===== src/rtl/sensor_scan_scheduler_pkg.sv =====
// rtl/sensor_scan_scheduler_pkg.sv - shared healthcare channel codes, scan states and alarm priority
package sensor_scan_scheduler_pkg;

    localparam logic [1:0] CH_PRESSURE = 2'd0;
    localparam logic [1:0] CH_BLOOD    = 2'd1;
    localparam logic [1:0] CH_FALL     = 2'd2;
    localparam logic [1:0] CH_TEMP     = 2'd3;

    typedef enum logic [1:0] {
        ST_IDLE   = 2'd0,
        ST_SETTLE = 2'd1,
        ST_SAMPLE = 2'd2
    } scan_state_t;

    // Slot 0 (LSBs) is the most urgent channel.
    localparam logic [7:0] PRIO_ORDER = {CH_BLOOD, CH_TEMP, CH_PRESSURE, CH_FALL};

    // Returns {found, channel} of the most urgent set bit in cand.
    function automatic logic [2:0] pick_alarm(input logic [3:0] cand);
        logic [2:0] w_res;
        w_res = 3'b000;
        for (int i = 3; i >= 0; i--) begin
            if (cand[PRIO_ORDER[2*i +: 2]]) begin
                w_res = {1'b1, PRIO_ORDER[2*i +: 2]};
            end
        end
        return w_res;
    endfunction

endpackage


===== src/rtl/sensor_scan_scheduler_confirm.sv =====
// rtl/sensor_scan_scheduler_confirm.sv - one channel's saturating confirm counter with pending/reported bits
module alarm_confirm_counter
    import sensor_scan_scheduler_pkg::*;
#(
    parameter int CONFIRM_COUNT = 3
) (
    input  logic clk,
    input  logic rst,
    input  logic i_sample_en,
    input  logic i_flag,
    input  logic i_clear,
    input  logic i_report,
    output logic o_pending,
    output logic o_reported
);

    localparam logic [3:0] CONFIRM = 4'(CONFIRM_COUNT);

    logic [3:0] r_count;
    logic       r_pending;
    logic       r_reported;
    logic [3:0] w_count_inc;

    assign w_count_inc = (r_count >= CONFIRM) ? CONFIRM : r_count + 4'd1;

    // Clear is checked first so it beats a confirm landing on the same edge.
    always_ff @(posedge clk or posedge rst) begin
        if (rst) begin
            r_count    <= 4'd0;
            r_pending  <= 1'b0;
            r_reported <= 1'b0;
        end else if (i_clear) begin
            r_count    <= 4'd0;
            r_pending  <= 1'b0;
            r_reported <= 1'b0;
        end else begin
            if (i_sample_en) begin
                if (!i_flag) begin
                    r_count <= 4'd0;
                end else begin
                    r_count <= w_count_inc;
                    if (w_count_inc == CONFIRM) begin
                        r_pending <= 1'b1;
                    end
                end
            end
            if (i_report) begin
                r_reported <= 1'b1;
            end
        end
    end

    assign o_pending  = r_pending;
    assign o_reported = r_reported;

endmodule


===== src/rtl/sensor_scan_scheduler.sv =====
// rtl/sensor_scan_scheduler.sv - round-robin detector scan, debounce and prioritised nurse-call handshake
module sensor_scan_scheduler
    import sensor_scan_scheduler_pkg::*;
#(
    parameter int SAMPLE_PERIOD = 4,
    parameter int CONFIRM_COUNT = 3
) (
    input  logic       clk,
    input  logic       rst,
    input  logic       enable,
    input  logic       presureAbnormality,
    input  logic       bloodAbnormality,
    input  logic       fallDetected,
    input  logic       temperatureAbnormality,
    input  logic [3:0] clearAlarm,
    input  logic       alarmAck,
    output logic [1:0] sensorSelect,
    output logic       sampleStrobe,
    output logic [3:0] alarmPending,
    output logic       alarmValid,
    output logic [1:0] alarmCode
);

    localparam int CW = (SAMPLE_PERIOD > 2) ? $clog2(SAMPLE_PERIOD - 1) : 1;
    localparam logic [CW-1:0] SETTLE_LAST = CW'(SAMPLE_PERIOD - 2);

    scan_state_t   r_state;
    scan_state_t   w_state_nxt;
    logic [CW-1:0] r_settle_cnt;
    logic [CW-1:0] w_settle_nxt;
    logic [1:0]    r_sel;
    logic [1:0]    w_sel_nxt;
    logic          w_strobe;

    logic [3:0]    w_flags;
    logic [3:0]    w_pending;
    logic [3:0]    w_reported;
    logic [3:0]    w_candidates;
    logic [2:0]    w_pick;
    logic          w_ack_fire;
    logic          r_valid;
    logic [1:0]    r_code;

    always_ff @(posedge clk or posedge rst) begin
        if (rst) begin
            r_state      <= ST_IDLE;
            r_settle_cnt <= '0;
            r_sel        <= 2'd0;
        end else begin
            r_state      <= w_state_nxt;
            r_settle_cnt <= w_settle_nxt;
            r_sel        <= w_sel_nxt;
        end
    end

    always_comb begin
        w_state_nxt  = r_state;
        w_settle_nxt = r_settle_cnt;
        w_sel_nxt    = r_sel;
        w_strobe     = 1'b0;
        case (r_state)
            ST_IDLE: begin
                if (enable) begin
                    w_state_nxt  = ST_SETTLE;
                    w_settle_nxt = '0;
                    w_sel_nxt    = 2'd0;
                end
            end
            ST_SETTLE: begin
                if (r_settle_cnt == SETTLE_LAST) begin
                    w_state_nxt = ST_SAMPLE;
                end else begin
                    w_settle_nxt = r_settle_cnt + 1'b1;
                end
            end
            ST_SAMPLE: begin
                w_strobe     = 1'b1;
                w_state_nxt  = ST_SETTLE;
                w_settle_nxt = '0;
                w_sel_nxt    = r_sel + 2'd1;
            end
            default: begin
                w_state_nxt = ST_IDLE;
            end
        endcase
        // Dropping enable abandons the slot; the next enable restarts at channel 0.
        if (!enable) begin
            w_state_nxt = ST_IDLE;
        end
    end

    assign w_flags    = {temperatureAbnormality, fallDetected, bloodAbnormality, presureAbnormality};
    assign w_ack_fire = r_valid & alarmAck;

    for (genvar g = 0; g < 4; g++) begin : g_ch
        alarm_confirm_counter #(
            .CONFIRM_COUNT (CONFIRM_COUNT)
        ) u_confirm (
            .clk         (clk),
            .rst         (rst),
            .i_sample_en (w_strobe && (r_sel == 2'(g))),
            .i_flag      (w_flags[g]),
            .i_clear     (clearAlarm[g]),
            .i_report    (w_ack_fire && (r_code == 2'(g))),
            .o_pending   (w_pending[g]),
            .o_reported  (w_reported[g])
        );
    end

    assign w_candidates = w_pending & ~w_reported;
    assign w_pick       = pick_alarm(w_candidates);

    // A presented code is frozen until acked or cleared; re-arbitration waits a cycle.
    always_ff @(posedge clk or posedge rst) begin
        if (rst) begin
            r_valid <= 1'b0;
            r_code  <= 2'd0;
        end else if (r_valid) begin
            if (alarmAck || clearAlarm[r_code]) begin
                r_valid <= 1'b0;
            end
        end else if (w_pick[2]) begin
            r_valid <= 1'b1;
            r_code  <= w_pick[1:0];
        end
    end

    assign sensorSelect = r_sel;
    assign sampleStrobe = w_strobe;
    assign alarmPending = w_pending;
    assign alarmValid   = r_valid;
    assign alarmCode    = r_code;

endmodule


===== config.mk =====
export PLATFORM = asap7
export DESIGN_NAME = sensor_scan_scheduler
export DESIGN_NICKNAME = d
export VERILOG_FILES = /design/src/rtl/sensor_scan_scheduler_pkg.sv /design/src/rtl/sensor_scan_scheduler_confirm.sv /design/src/rtl/sensor_scan_scheduler.sv
export SDC_FILE = /design/constraint.sdc
export NUM_CORES = 1
export LEC_CHECK = 0
export BUFFER_PORTS_ARGS = -buffer_cell BUFx2_ASAP7_75t_R
export CAP_MARGIN = 20
export CORE_ASPECT_RATIO = 1.75
export CORE_MARGIN = 2
export CORE_UTILIZATION = 58
export CORNER = BC
export CTS_BUF_LIST = BUFx4_ASAP7_75t_R BUFx8_ASAP7_75t_R
export DETAILED_ROUTE_END_ITERATION = 7
export PLACE_DENSITY = 0.82
export SLEW_MARGIN = 40
export SYNTH_ARGS = -nofsm -noshare
export SYNTH_HDL_FRONTEND = slang
export SYNTH_SLANG_ARGS = --single-unit

===== constraint.sdc =====
# times in ps, capacitances in fF
create_clock -name clk -period 180 [get_ports clk]
set_clock_uncertainty 20 [all_clocks]
set_input_delay 18 -clock clk [delete_from_list [all_inputs] [get_ports clk]]
set_output_delay 18 -clock clk [all_outputs]
set_load 2 [all_outputs]

; ---- After elaboration in Yosys (flattened, before gate mapping)
; Index checks and enable logic that the tools add are counted.
[classes]
n_bitwise = 4
n_addsub = 6
reduce_logical = 38
magnitude_cmp = 5
n_mux = 57
eq_ne = 16
[op_table]
columns = operator, n
row1 = 4-bit two-way mux, 16
row2 = 2-bit nonzero test, 17
row3 = 1-bit two-way mux, 29
row4 = 4-bit by 1-bit adder with 4-bit output (second input constant), 4
row5 = 4-bit by 2-bit equality test with 1-bit output (second input constant), 4
row6 = 4-bit by 2-bit >= comparator with 1-bit output (second input constant), 4
row7 = 3-bit AND reduction, 5
row8 = 2-bit equality test (second input constant), 6
row9 = 3-bit two-way mux, 4
row10 = 1-bit logical AND, 8
row11 = 2-bit two-way mux, 4
row12 = 2-bit case mux with 2 select lines, 2
row13 = 2-bit by 1-bit equality test with 1-bit output (second input constant), 3
row14 = 2-bit logical NOT, 3
row15 = 2-bit case mux with 3 select lines, 1
row16 = 2-bit by 1-bit adder with 2-bit output (second input constant), 2
row17 = 4-bit AND, 1
row18 = 2-bit inequality test (second input constant), 2
row19 = 4-bit NOT, 1
row20 = 2-bit AND reduction, 2
row21 = 2-bit by 3-bit less-than comparator with 1-bit output (second input constant), 1
row22 = 3-bit inequality test (second input constant), 1
row23 = 3-bit nonzero test, 1
row24 = 1-bit binary-select mux with 2-bit select, 1
row25 = 4 further kinds, 4
[totals]
wordCells = 143
ff_bits = 33

; ---- Logic depth before layout (Yosys ltp)
; Gate-level depths: netlist of run 1.
[logic_depth]
word_depth = 8
ltp_mapped = 5
mapped_depth_nobuf = 4

; ---- Hierarchy
; A second synthesis of run 1 with hierarchy kept.
[hier_totals]
cells_unflattened = 150
hier_area_um2 = 19.770
[modules_own_cells]
columns = mod, area_each_um2, cells_each, instances
row1 = alarm_confirm_counter, 2.770, 20, 4
row2 = sensor_scan_scheduler, 8.690, 70, 1

; ---- Worst setup path before layout of run 1
; No wires, ideal clock.
[synth_timing]
kind = register -> register
startpoint = register r_sel[1] (netlist: sensorSelect[1])
endpoint = register g_ch[1].u_confirm.r_pending
n_path_buf = 0
t_required_ps = 145.0
slack_ps = 12.4
stages_incl_launch_ff = 5
setup_time_ps = 15.0
arrival_time_ps = 132.6
synth_period_minus_slack_ps = 167.6
cell_sequence = DFFASRHQNx1 -> INVx2 -> OR4x2 -> OR3x1 -> AOI21x1
[synth_via]
elab_chain_len = 4
[synth_rtl]
columns = element, line
row1 = "start, declared", sensor_scan_scheduler.sv:31  ; logic [1:0] r_sel;
row2 = "start signal, assigned", sensor_scan_scheduler.sv:52  ; r_sel <= w_sel_nxt;
row3 = 2-bit by 1-bit equality test with 1-bit output, sensor_scan_scheduler.sv:101  ; .i_sample_en (w_strobe && (r_sel == 2'(g))),
row4 = 1-bit logical AND, sensor_scan_scheduler.sv:101
row5 = 2-bit nonzero test (no line), n/a
row6 = 3-bit AND reduction (no line), n/a
row7 = "end signal, assigned", sensor_scan_scheduler_confirm.sv:30  ; r_pending <= 1'b0;
row8 = "end signal, assigned", sensor_scan_scheduler_confirm.sv:34  ; r_pending <= 1'b0;
row9 = "end signal, assigned", sensor_scan_scheduler_confirm.sv:43  ; r_pending <= 1'b1;
row10 = "end, declared", sensor_scan_scheduler_confirm.sv:20  ; logic r_pending;
; Every way passes these cells.
; A chain may end at the register's enable or synchronous reset.

; ---- Worst setup path after layout of run 1
[layout_timing]
startpoint = register r_state[0]
endpoint = register g_ch[1].u_confirm.r_pending
[layout_via]
elab_chain_len = 5
[layout_rtl]
columns = element, line
row1 = "start, declared", sensor_scan_scheduler.sv:27  ; scan_state_t r_state;
row2 = "start signal, assigned", sensor_scan_scheduler.sv:50  ; r_state <= w_state_nxt;
row3 = 2-bit equality test, sensor_scan_scheduler.sv:61  ; case (r_state)
row4 = 1-bit two-way mux, sensor_scan_scheduler.sv:61
row5 = 1-bit logical AND, sensor_scan_scheduler.sv:101
row6 = 2-bit nonzero test (no line), n/a
row7 = 3-bit AND reduction (no line), n/a
; Every way passes these cells.

==> results.json, run 1 <==
{
  "globalplace.congestion": 0.563,
  "maxSlewViolCount": 0,
  "crit_family": "simple AND/OR/NAND/NOR gates",
  "gr-total-overflow": 0,
  "crit_fanout": 5,
  "drt_iter0_markers": 23,
  "m3_usage_pct": 13.5,
  "fillers": 125,
  "synth_area_leaders": "DFFASRHQNx1 (48%), OA21x2 (6.8%), INVx1 (6.0%)",
  "dr_total_vias": 1604,
  "start_util_pct": 62.3,
  "finalSetupViolCount": 0,
  "ys_warn_count": 1,
  "synthTopCellsByCount": "INVx1 (27), DFFASRHQNx1 (25), OA21x2 (13)",
  "crit_required_ps": 188,
  "power_mw": 0.448,
  "tns_ps": 0,
  "arrival_ps": 184,
  "synth_cells": 138,
  "die_x_um": 8.40,
  "setup_ws_ps": 4.02,
  "path_buf_inv": 2,
  "crit_slowest_cell": "DFFASRHQNx1",
  "cts_sinks": 25,
  "period_minus_slack_ps": 176,
  "grt_max_degree": 26,
  "outcome": "completed",
  "core_um2": 31.5,
  "row_count": 27,
  "wl_per_cell_um": 1.53,
  "m2_usage_pct": 10.5,
  "pin_count": 22,
  "syn_to_final_growth_pct": 39.3,
  "seq_area_frac_synth_pct": 48.3,
  "placed_area_um2": 23.7,
  "layout.nets": 240,
  "cts_buffers": 3,
  "grt_usage_pct": 5.72,
  "cts_root_buf": "BUFx4",
  "syn_avg_cell_area_um2": 0.142,
  "reg2reg_slack_ps": 4,
  "yosys.cell_types.count": 27,
  "grt_pass1_wl_um": 741,
  "first_pass_iters": 4,
  "drc": 0,
  "ant_nets": 0,
  "fmax_ghz": 5.68,
  "place_hpwl_um": 315,
  "endpoint_kind": "register",
  "die_h_um": 11.7,
  "m4_usage_pct": 1.45,
  "clkLatencyLatePin_ps": 40,
  "antenna_cells": 0,
  "timing.max_cap.violations": 0,
  "crit_type": "reg -> reg",
  "drive_gt1_share_pct": 44.9,
  "leakagePower_nw": 13.2,
  "instances_no_fill": 281,
  "path_clk_slew_ps": 18,
  "grt_pass1_vias": 1642,
  "dp.cells": 236,
  "hold_violations": 0,
  "yosys.area.top_type": "DFFASRHQNx1",
  "final_util_pct": 86.8,
  "dpl_worst_slack_ps": 7.15,
  "cp-start-kind": "register",
  "final_area_um2": 27.3,
  "tritoncts": "built",
  "synth-seq-cells": 25,
  "synth_ff_type": "DFFASRHQNx1",
  "rsz0062_at_grt": "false",
  "die_area_um2": 98.1,
  "syn_area_um2": 19.6,
  "synth_top_area_share_pct": 48.3,
  "synth_most_common_cell": "INVx1",
  "hold_ws_ps": 0.122,
  "tightest_slew_ps": 57.1,
  "htreeDepth": 1,
  "busiest_layer": "M3",
  "max_slew_margin_pct": 82.1,
  "max_stage_delay_ps": 45,
  "clock_path_buffers": 2,
  "fin_crit_sh_pct": 97.8,
  "postRouteWirelength_um": 431,
  "path_cells": "BUFx3 -> INVx5 -> OR4x2 -> OR3x1 -> AOI21x1",
  "hp-class": "in -> reg",
  "p_per_area_nw_per_um2": 16400,
  "ys_async_sr_fraction_pct": 100,
  "port_buffers": 21,
  "via_per_inst": 5.71,
  "ir_drop_v": 0.00683
}
final cells by class:
cell class	count	area (um^2)	area share [%]
inverter	29	1.37	5.02
sequential	25	9.48	34.7
clock buffer	4	0.408	1.49
tap	54	1.57	5.76
multi-input combinational	77	8.22	30.1
tie	25	1.09	4.00
timing repair buffer	67	5.18	18.9
layout by cell type, fill, tap and decap left out, types with 3 or more instances in the layout:
master,n
AND3x1,5
AND4x1,3
AO21x1,4
AOI21x1,7
BUFx2,55
BUFx3,10
BUFx4,4
DFFASRHQNx1,25
INVx1,26
NAND2x1,6
OA211x2,8
OA21x2,13
OAI21x1,6
OR3x1,10
TIEHIx1,25
report_power, final:
part / switching (mW) / internal, mW
registers: 0.0188 / 0.149
clock network: 0.0583 / 0.0533
logic: 0.0811 / 0.0871
total: 0.158 / 0.290
per-layer routing:
layer  up-vias  routed length, um
M6           0                  0
M5           0                 13
M1         616                  -
M7           -                  0
M3         106                250
M4          21                 39
M2         861                127
worst paths after layout:
| kind | cells after the start | to | startpoint |
|---|---|---|---|
| max | 5 | g_ch[1].u_confirm.o_pending$_DFFE_PP0P_ | r_state[0]$_DFFE_PP0P_ |
| min | 4 | g_ch[0].u_confirm.r_count[0]$_DFFE_PP0P_ | presureAbnormality |
| max reg2reg | 5 | g_ch[1].u_confirm.o_pending$_DFFE_PP0P_ | r_state[0]$_DFFE_PP0P_ |
| min reg2reg | 1 | g_ch[0].u_confirm.o_pending$_DFFE_PP0P_ | g_ch[0].u_confirm.o_pending$_DFFE_PP0P_ |
| max in group asynchronous | 5 | alarmCode[1]$_DFFE_PP0P_ | rst |
| min in group asynchronous | 5 | g_ch[0].u_confirm.r_count[0]$_DFFE_PP0P_ | rst |
tightest hold or removal path: stages:
cell and delay (ps):
BUFx2 10, BUFx2 13, OA21x2 11, OA211x2 21
flip-flops by register name, indices dropped and copies added (netlist names):
signal                     cells
alarmCode                      2
alarmValid                     1
g_ch.u_confirm.o_pending       4
g_ch.u_confirm.o_reported      4
g_ch.u_confirm.r_count         8
r_settle_cnt                   2
r_state                        2
sensorSelect                   2
cell families (layout without fill, tap and decap cells):
| group | Yosys count | count (layout) | share of synthesized area (%) |
|---|---|---|---|
| other | 1 | 25 | 0.223 |
| DFF | 25 | 25 | 48.3 |
| AOI/OAI and AO/OA | 45 | 45 | 26.8 |
| buffers and inverters | 35 | 100 | 9.52 |
| and+or+nand+nor | 32 | 32 | 15.1 |
repair_timing:
action                                  4_1_cts  5_1_grt
hold buffers                                 35        0
endpoints found under the setup margin        3        1
gates cloned                                  0        0
resized for setup                             1        3
endpoints found under the hold margin        46        0
setup buffers                                 5        1
(Power assumes the default switching activity.)
==> run 2: changes to the inputs <==
Settings changed: SETUP_SLACK_MARGIN set to 40.0.
==> run 2 against run 1 <==
  * Synthesized cell count unchanged
  * Area after synthesis unchanged
  * The flow now stops in global routing (5_1_grt)
==> results.json, run 2 <==
{
  "grt_max_degree": 20,
  "yosys.area.top_type": "DFFASRHQNx1",
  "yosys.cell_types.count": 27,
  "die_h_um": 11.7,
  "port_buffers": 21,
  "cts_root_buf": "BUFx4",
  "synth_area_leaders": "DFFASRHQNx1 (48%), OA21x2 (6.8%), INVx1 (6.0%)",
  "row_count": 27,
  "clock_path_buffers": 2,
  "haltStage": "global routing (5_1_grt)",
  "crit_endpoint": "g_ch[3].u_confirm.o_pending$_DFFE_PP0P_/D",
  "cts_sinks": 25,
  "synth_most_common_cell": "INVx1",
  "cts_buffers": 3,
  "die_x_um": 8.40,
  "pin_count": 22,
  "ys_warn_count": 1,
  "htreeDepth": 1,
  "syn_avg_cell_area_um2": 0.142,
  "synthTopCellsByCount": "INVx1 (27), DFFASRHQNx1 (25), OA21x2 (13)",
  "stop_error": "[ERROR DPL-0033] detailed placement checks failed during check placement.",
  "endpoint_type": "register data pin",
  "syn_area_um2": 19.6,
  "ys_async_sr_fraction_pct": 100,
  "start_util_pct": 62.3,
  "synth-seq-cells": 25,
  "globalplace.congestion": 0.571,
  "synth_top_area_share_pct": 48.3,
  "seq_area_frac_synth_pct": 48.3,
  "outcome": "aborted with a tool error",
  "synth_ff_type": "DFFASRHQNx1",
  "synth_cells": 138,
  "place_hpwl_um": 322
}
run 2: cell counts after synthesis:
Identical to the previous run, type by type.
run 2: logic make-up after synthesis:
logic type,count (synthesis),synth area share [%]
other cells,1,0.223
simple gates,32,15.1
flops,25,48.3
buf+inv,35,9.52
compound gates,45,26.8
run 2: timing repair:
item,in CTS
endpoints found under the setup margin,35
pin swaps,16
gates resized for setup,24
hold endpoints to repair,46
setup buffers,26
hold buffers,37
run 2: metrics by stage:
step / hold slack (ps) / setup slack, ps / utilization, % / cells / cell area (um^2)
floorplan: -7.97 / 12.6 / - / 162 / 20.7
global placement: 6.59 / 10.6 / 75.6 / 237 / 23.8
detailed placement: 6.37 / 8.10 / 75.6 / 237 / 23.8
CTS: 0.0323 / 5.65 / 94.4 / 304 / 29.7
==> run 3: changes to the inputs <==
Settings changed: CORE_AREA set to 2 2 10.1 10.3, CORE_ASPECT_RATIO 1.75 to not set, CORE_MARGIN 2 to not set, CORE_UTILIZATION 58 to not set, CTS_BUF_LIST BUFx4_ASAP7_75t_R BUFx8_ASAP7_75t_R to not set, DIE_AREA set to 0 0 12.1 12.3, PLACE_DENSITY 0.82 to not set, PLACE_DENSITY_LB_ADDON set to 0.15, SETUP_SLACK_MARGIN 40.0 to not set.
==> run 3 against run 2 <==
  * The run now ends clean
==> results.json, run 3 (synthesis gave the netlist of run 1 again) <==
{
  "final_cell_mix": "BUFx2 (59), INVx1 (25), DFFASRHQNx1 (25), TIEHIx1 (25), BUFx3 (15)",
  "die_x_um": 12.1,
  "postRouteWirelength_um": 435,
  "crit_type": "reg -> reg",
  "cts_buffers": 3,
  "wl_m3_um": 236,
  "row_count": 30,
  "ant_nets": 0,
  "place_hpwl_um": 318,
  "maxSlewViolCount": 0,
  "grt_max_degree": 26,
  "grt_usage_pct": 3.59,
  "p_per_area_nw_per_um2": 15600,
  "start_util_pct": 30.1,
  "finalSetupViolCount": 0,
  "path_clk_slew_ps": 32,
  "port_buffers": 21,
  "dr_total_vias": 1578,
  "m4_length_um": 26,
  "syn_to_final_growth_pct": 41.2,
  "cts_sinks": 25,
  "htreeDepth": 1,
  "clkPwrFrac_pct": 21.5,
  "max_stage_delay_ps": 47,
  "rsz0062_at_grt": "true",
  "clock_path_buffers": 2,
  "tightest_slew_ps": 60.8,
  "crit_slowest_cell": "DFFASRHQNx1",
  "p_int_mw": 0.269,
  "wl_per_cell_um": 1.49,
  "outcome": "completed",
  "final_util_pct": 42.5,
  "core_um2": 65.2,
  "tritoncts": "built",
  "hp-class": "in -> async",
  "drt_iter0_markers": 74,
  "hold_violations": 0,
  "p_comb_share_pct": 39.9,
  "max_slew_margin_pct": 81.0,
  "cts_root_buf": "BUFx2",
  "highest_layer": "M5",
  "crit_family": "simple AND/OR/NAND/NOR gates",
  "die_area_um2": 149,
  "gr-total-overflow": 0,
  "m2_length_um": 157,
  "largest_reg_flops": 8,
  "drive_gt1_share_pct": 46.3,
  "reg2reg_slack_ps": 3,
  "largest_register": "g_ch.u_confirm.r_count",
  "pin_count": 22,
  "fmax_ghz": 5.64,
  "grt_pass1_wl_um": 700,
  "hold_ws_ps": 0.333,
  "crit_fanout": 5,
  "antenna_cells": 0,
  "final_common_cell": "BUFx2",
  "leakagePower_nw": 13.6,
  "clkLatencyLatePin_ps": 37,
  "cp-start-kind": "register",
  "ir_drop_v": 0.00328,
  "grt_pass1_vias": 1517,
  "path_cells": "BUFx3 -> INVx5 -> OR4x2 -> OR3x1 -> AOI21x1",
  "pwr-share-seq_pct": 38.6,
  "first_pass_iters": 4,
  "arrival_ps": 181,
  "globalplace.congestion": 0.542,
  "swShare_pct": 37.9,
  "layout.nets": 244,
  "tns_ps": 0,
  "switching_power_mw": 0.164,
  "die_h_um": 12.3,
  "timing.max_cap.violations": 0,
  "via_per_inst": 5.42,
  "period_minus_slack_ps": 177,
  "drc": 0,
  "fillers": 376,
  "endpoint_kind": "register",
  "fin_crit_sh_pct": 98.5,
  "path_buf_inv": 2,
  "crit_required_ps": 184
}
[run 3: layer usage]
layer  GRT usage (%)  up-vias
M6                 0        0
M5              1.02        0
M2              7.15      861
M1                 -      624
M4             0.925       17
M7                 0        -
M3              8.12       76
[run 3: worst register-to-register path, delay by kind of cell, from the launching register on]
kind	cells	stage delay, ps
compound gates	1	9
buf+inv	2	26
flops	1	47
simple gates	2	62
[run 3: timing repair]
item	4_1_cts	5_1_grt
hold buffers	35	0
hold endpoints to repair	46	0
setup endpoints to repair	4	4
cloned	0	0
setup buffers	6	3
gates resized for setup	1	3
pin swaps	0	3
[run 3: area by class of cell]
cell class,instances,area (um^2),area share (%)
Sequential cell,25,9.48,34.2
Multi-Input combinational cell,77,8.22,29.7
Timing Repair Buffer,71,5.47,19.7
Tap cell,60,1.75,6.32
Inverter,29,1.39,5.00
Tie cell,25,1.09,3.95
Clock buffer,4,0.292,1.05
[run 3: power groups by stage]
stage / logic (mW) / registers [mW] / clock network (mW)
after detailed placement: 0.124 / 0.181 / 0
after global placement: 0.122 / 0.181 / 0
after CTS: 0.167 / 0.167 / 0.0973
after global routing: 0.180 / 0.168 / 0.101
after floorplan: 0.0986 / 0.175 / 0
final: 0.172 / 0.167 / 0.0930
[run 3: final timing paths]
check,startpoint,end,depth (start not counted)
worst max-delay path,r_state[0]$_DFFE_PP0P_,g_ch[1].u_confirm.o_pending$_DFFE_PP0P_,5
worst min-delay path,rst,r_state[1]$_DFFE_PP0P_,5
worst max register to register,r_state[0]$_DFFE_PP0P_,g_ch[1].u_confirm.o_pending$_DFFE_PP0P_,5
worst min register to register,g_ch[0].u_confirm.o_pending$_DFFE_PP0P_,g_ch[0].u_confirm.o_pending$_DFFE_PP0P_,1
max in group asynchronous,rst,g_ch[3].u_confirm.o_reported$_DFFE_PP0P_,5
min in group clk,presureAbnormality,g_ch[0].u_confirm.r_count[0]$_DFFE_PP0P_,4
[run 3: stage by stage]
step	cells	cell area (um^2)	worst slack, ps	power (mW)
floorplan	162	20.7	12.4	0.274
finish	291	27.7	2.70	0.432
CTS	288	27.4	0.956	0.431
detailed placement	243	23.9	8.24	0.305
global placement	243	23.9	9.43	0.304
global route	291	27.7	-1.15	0.449
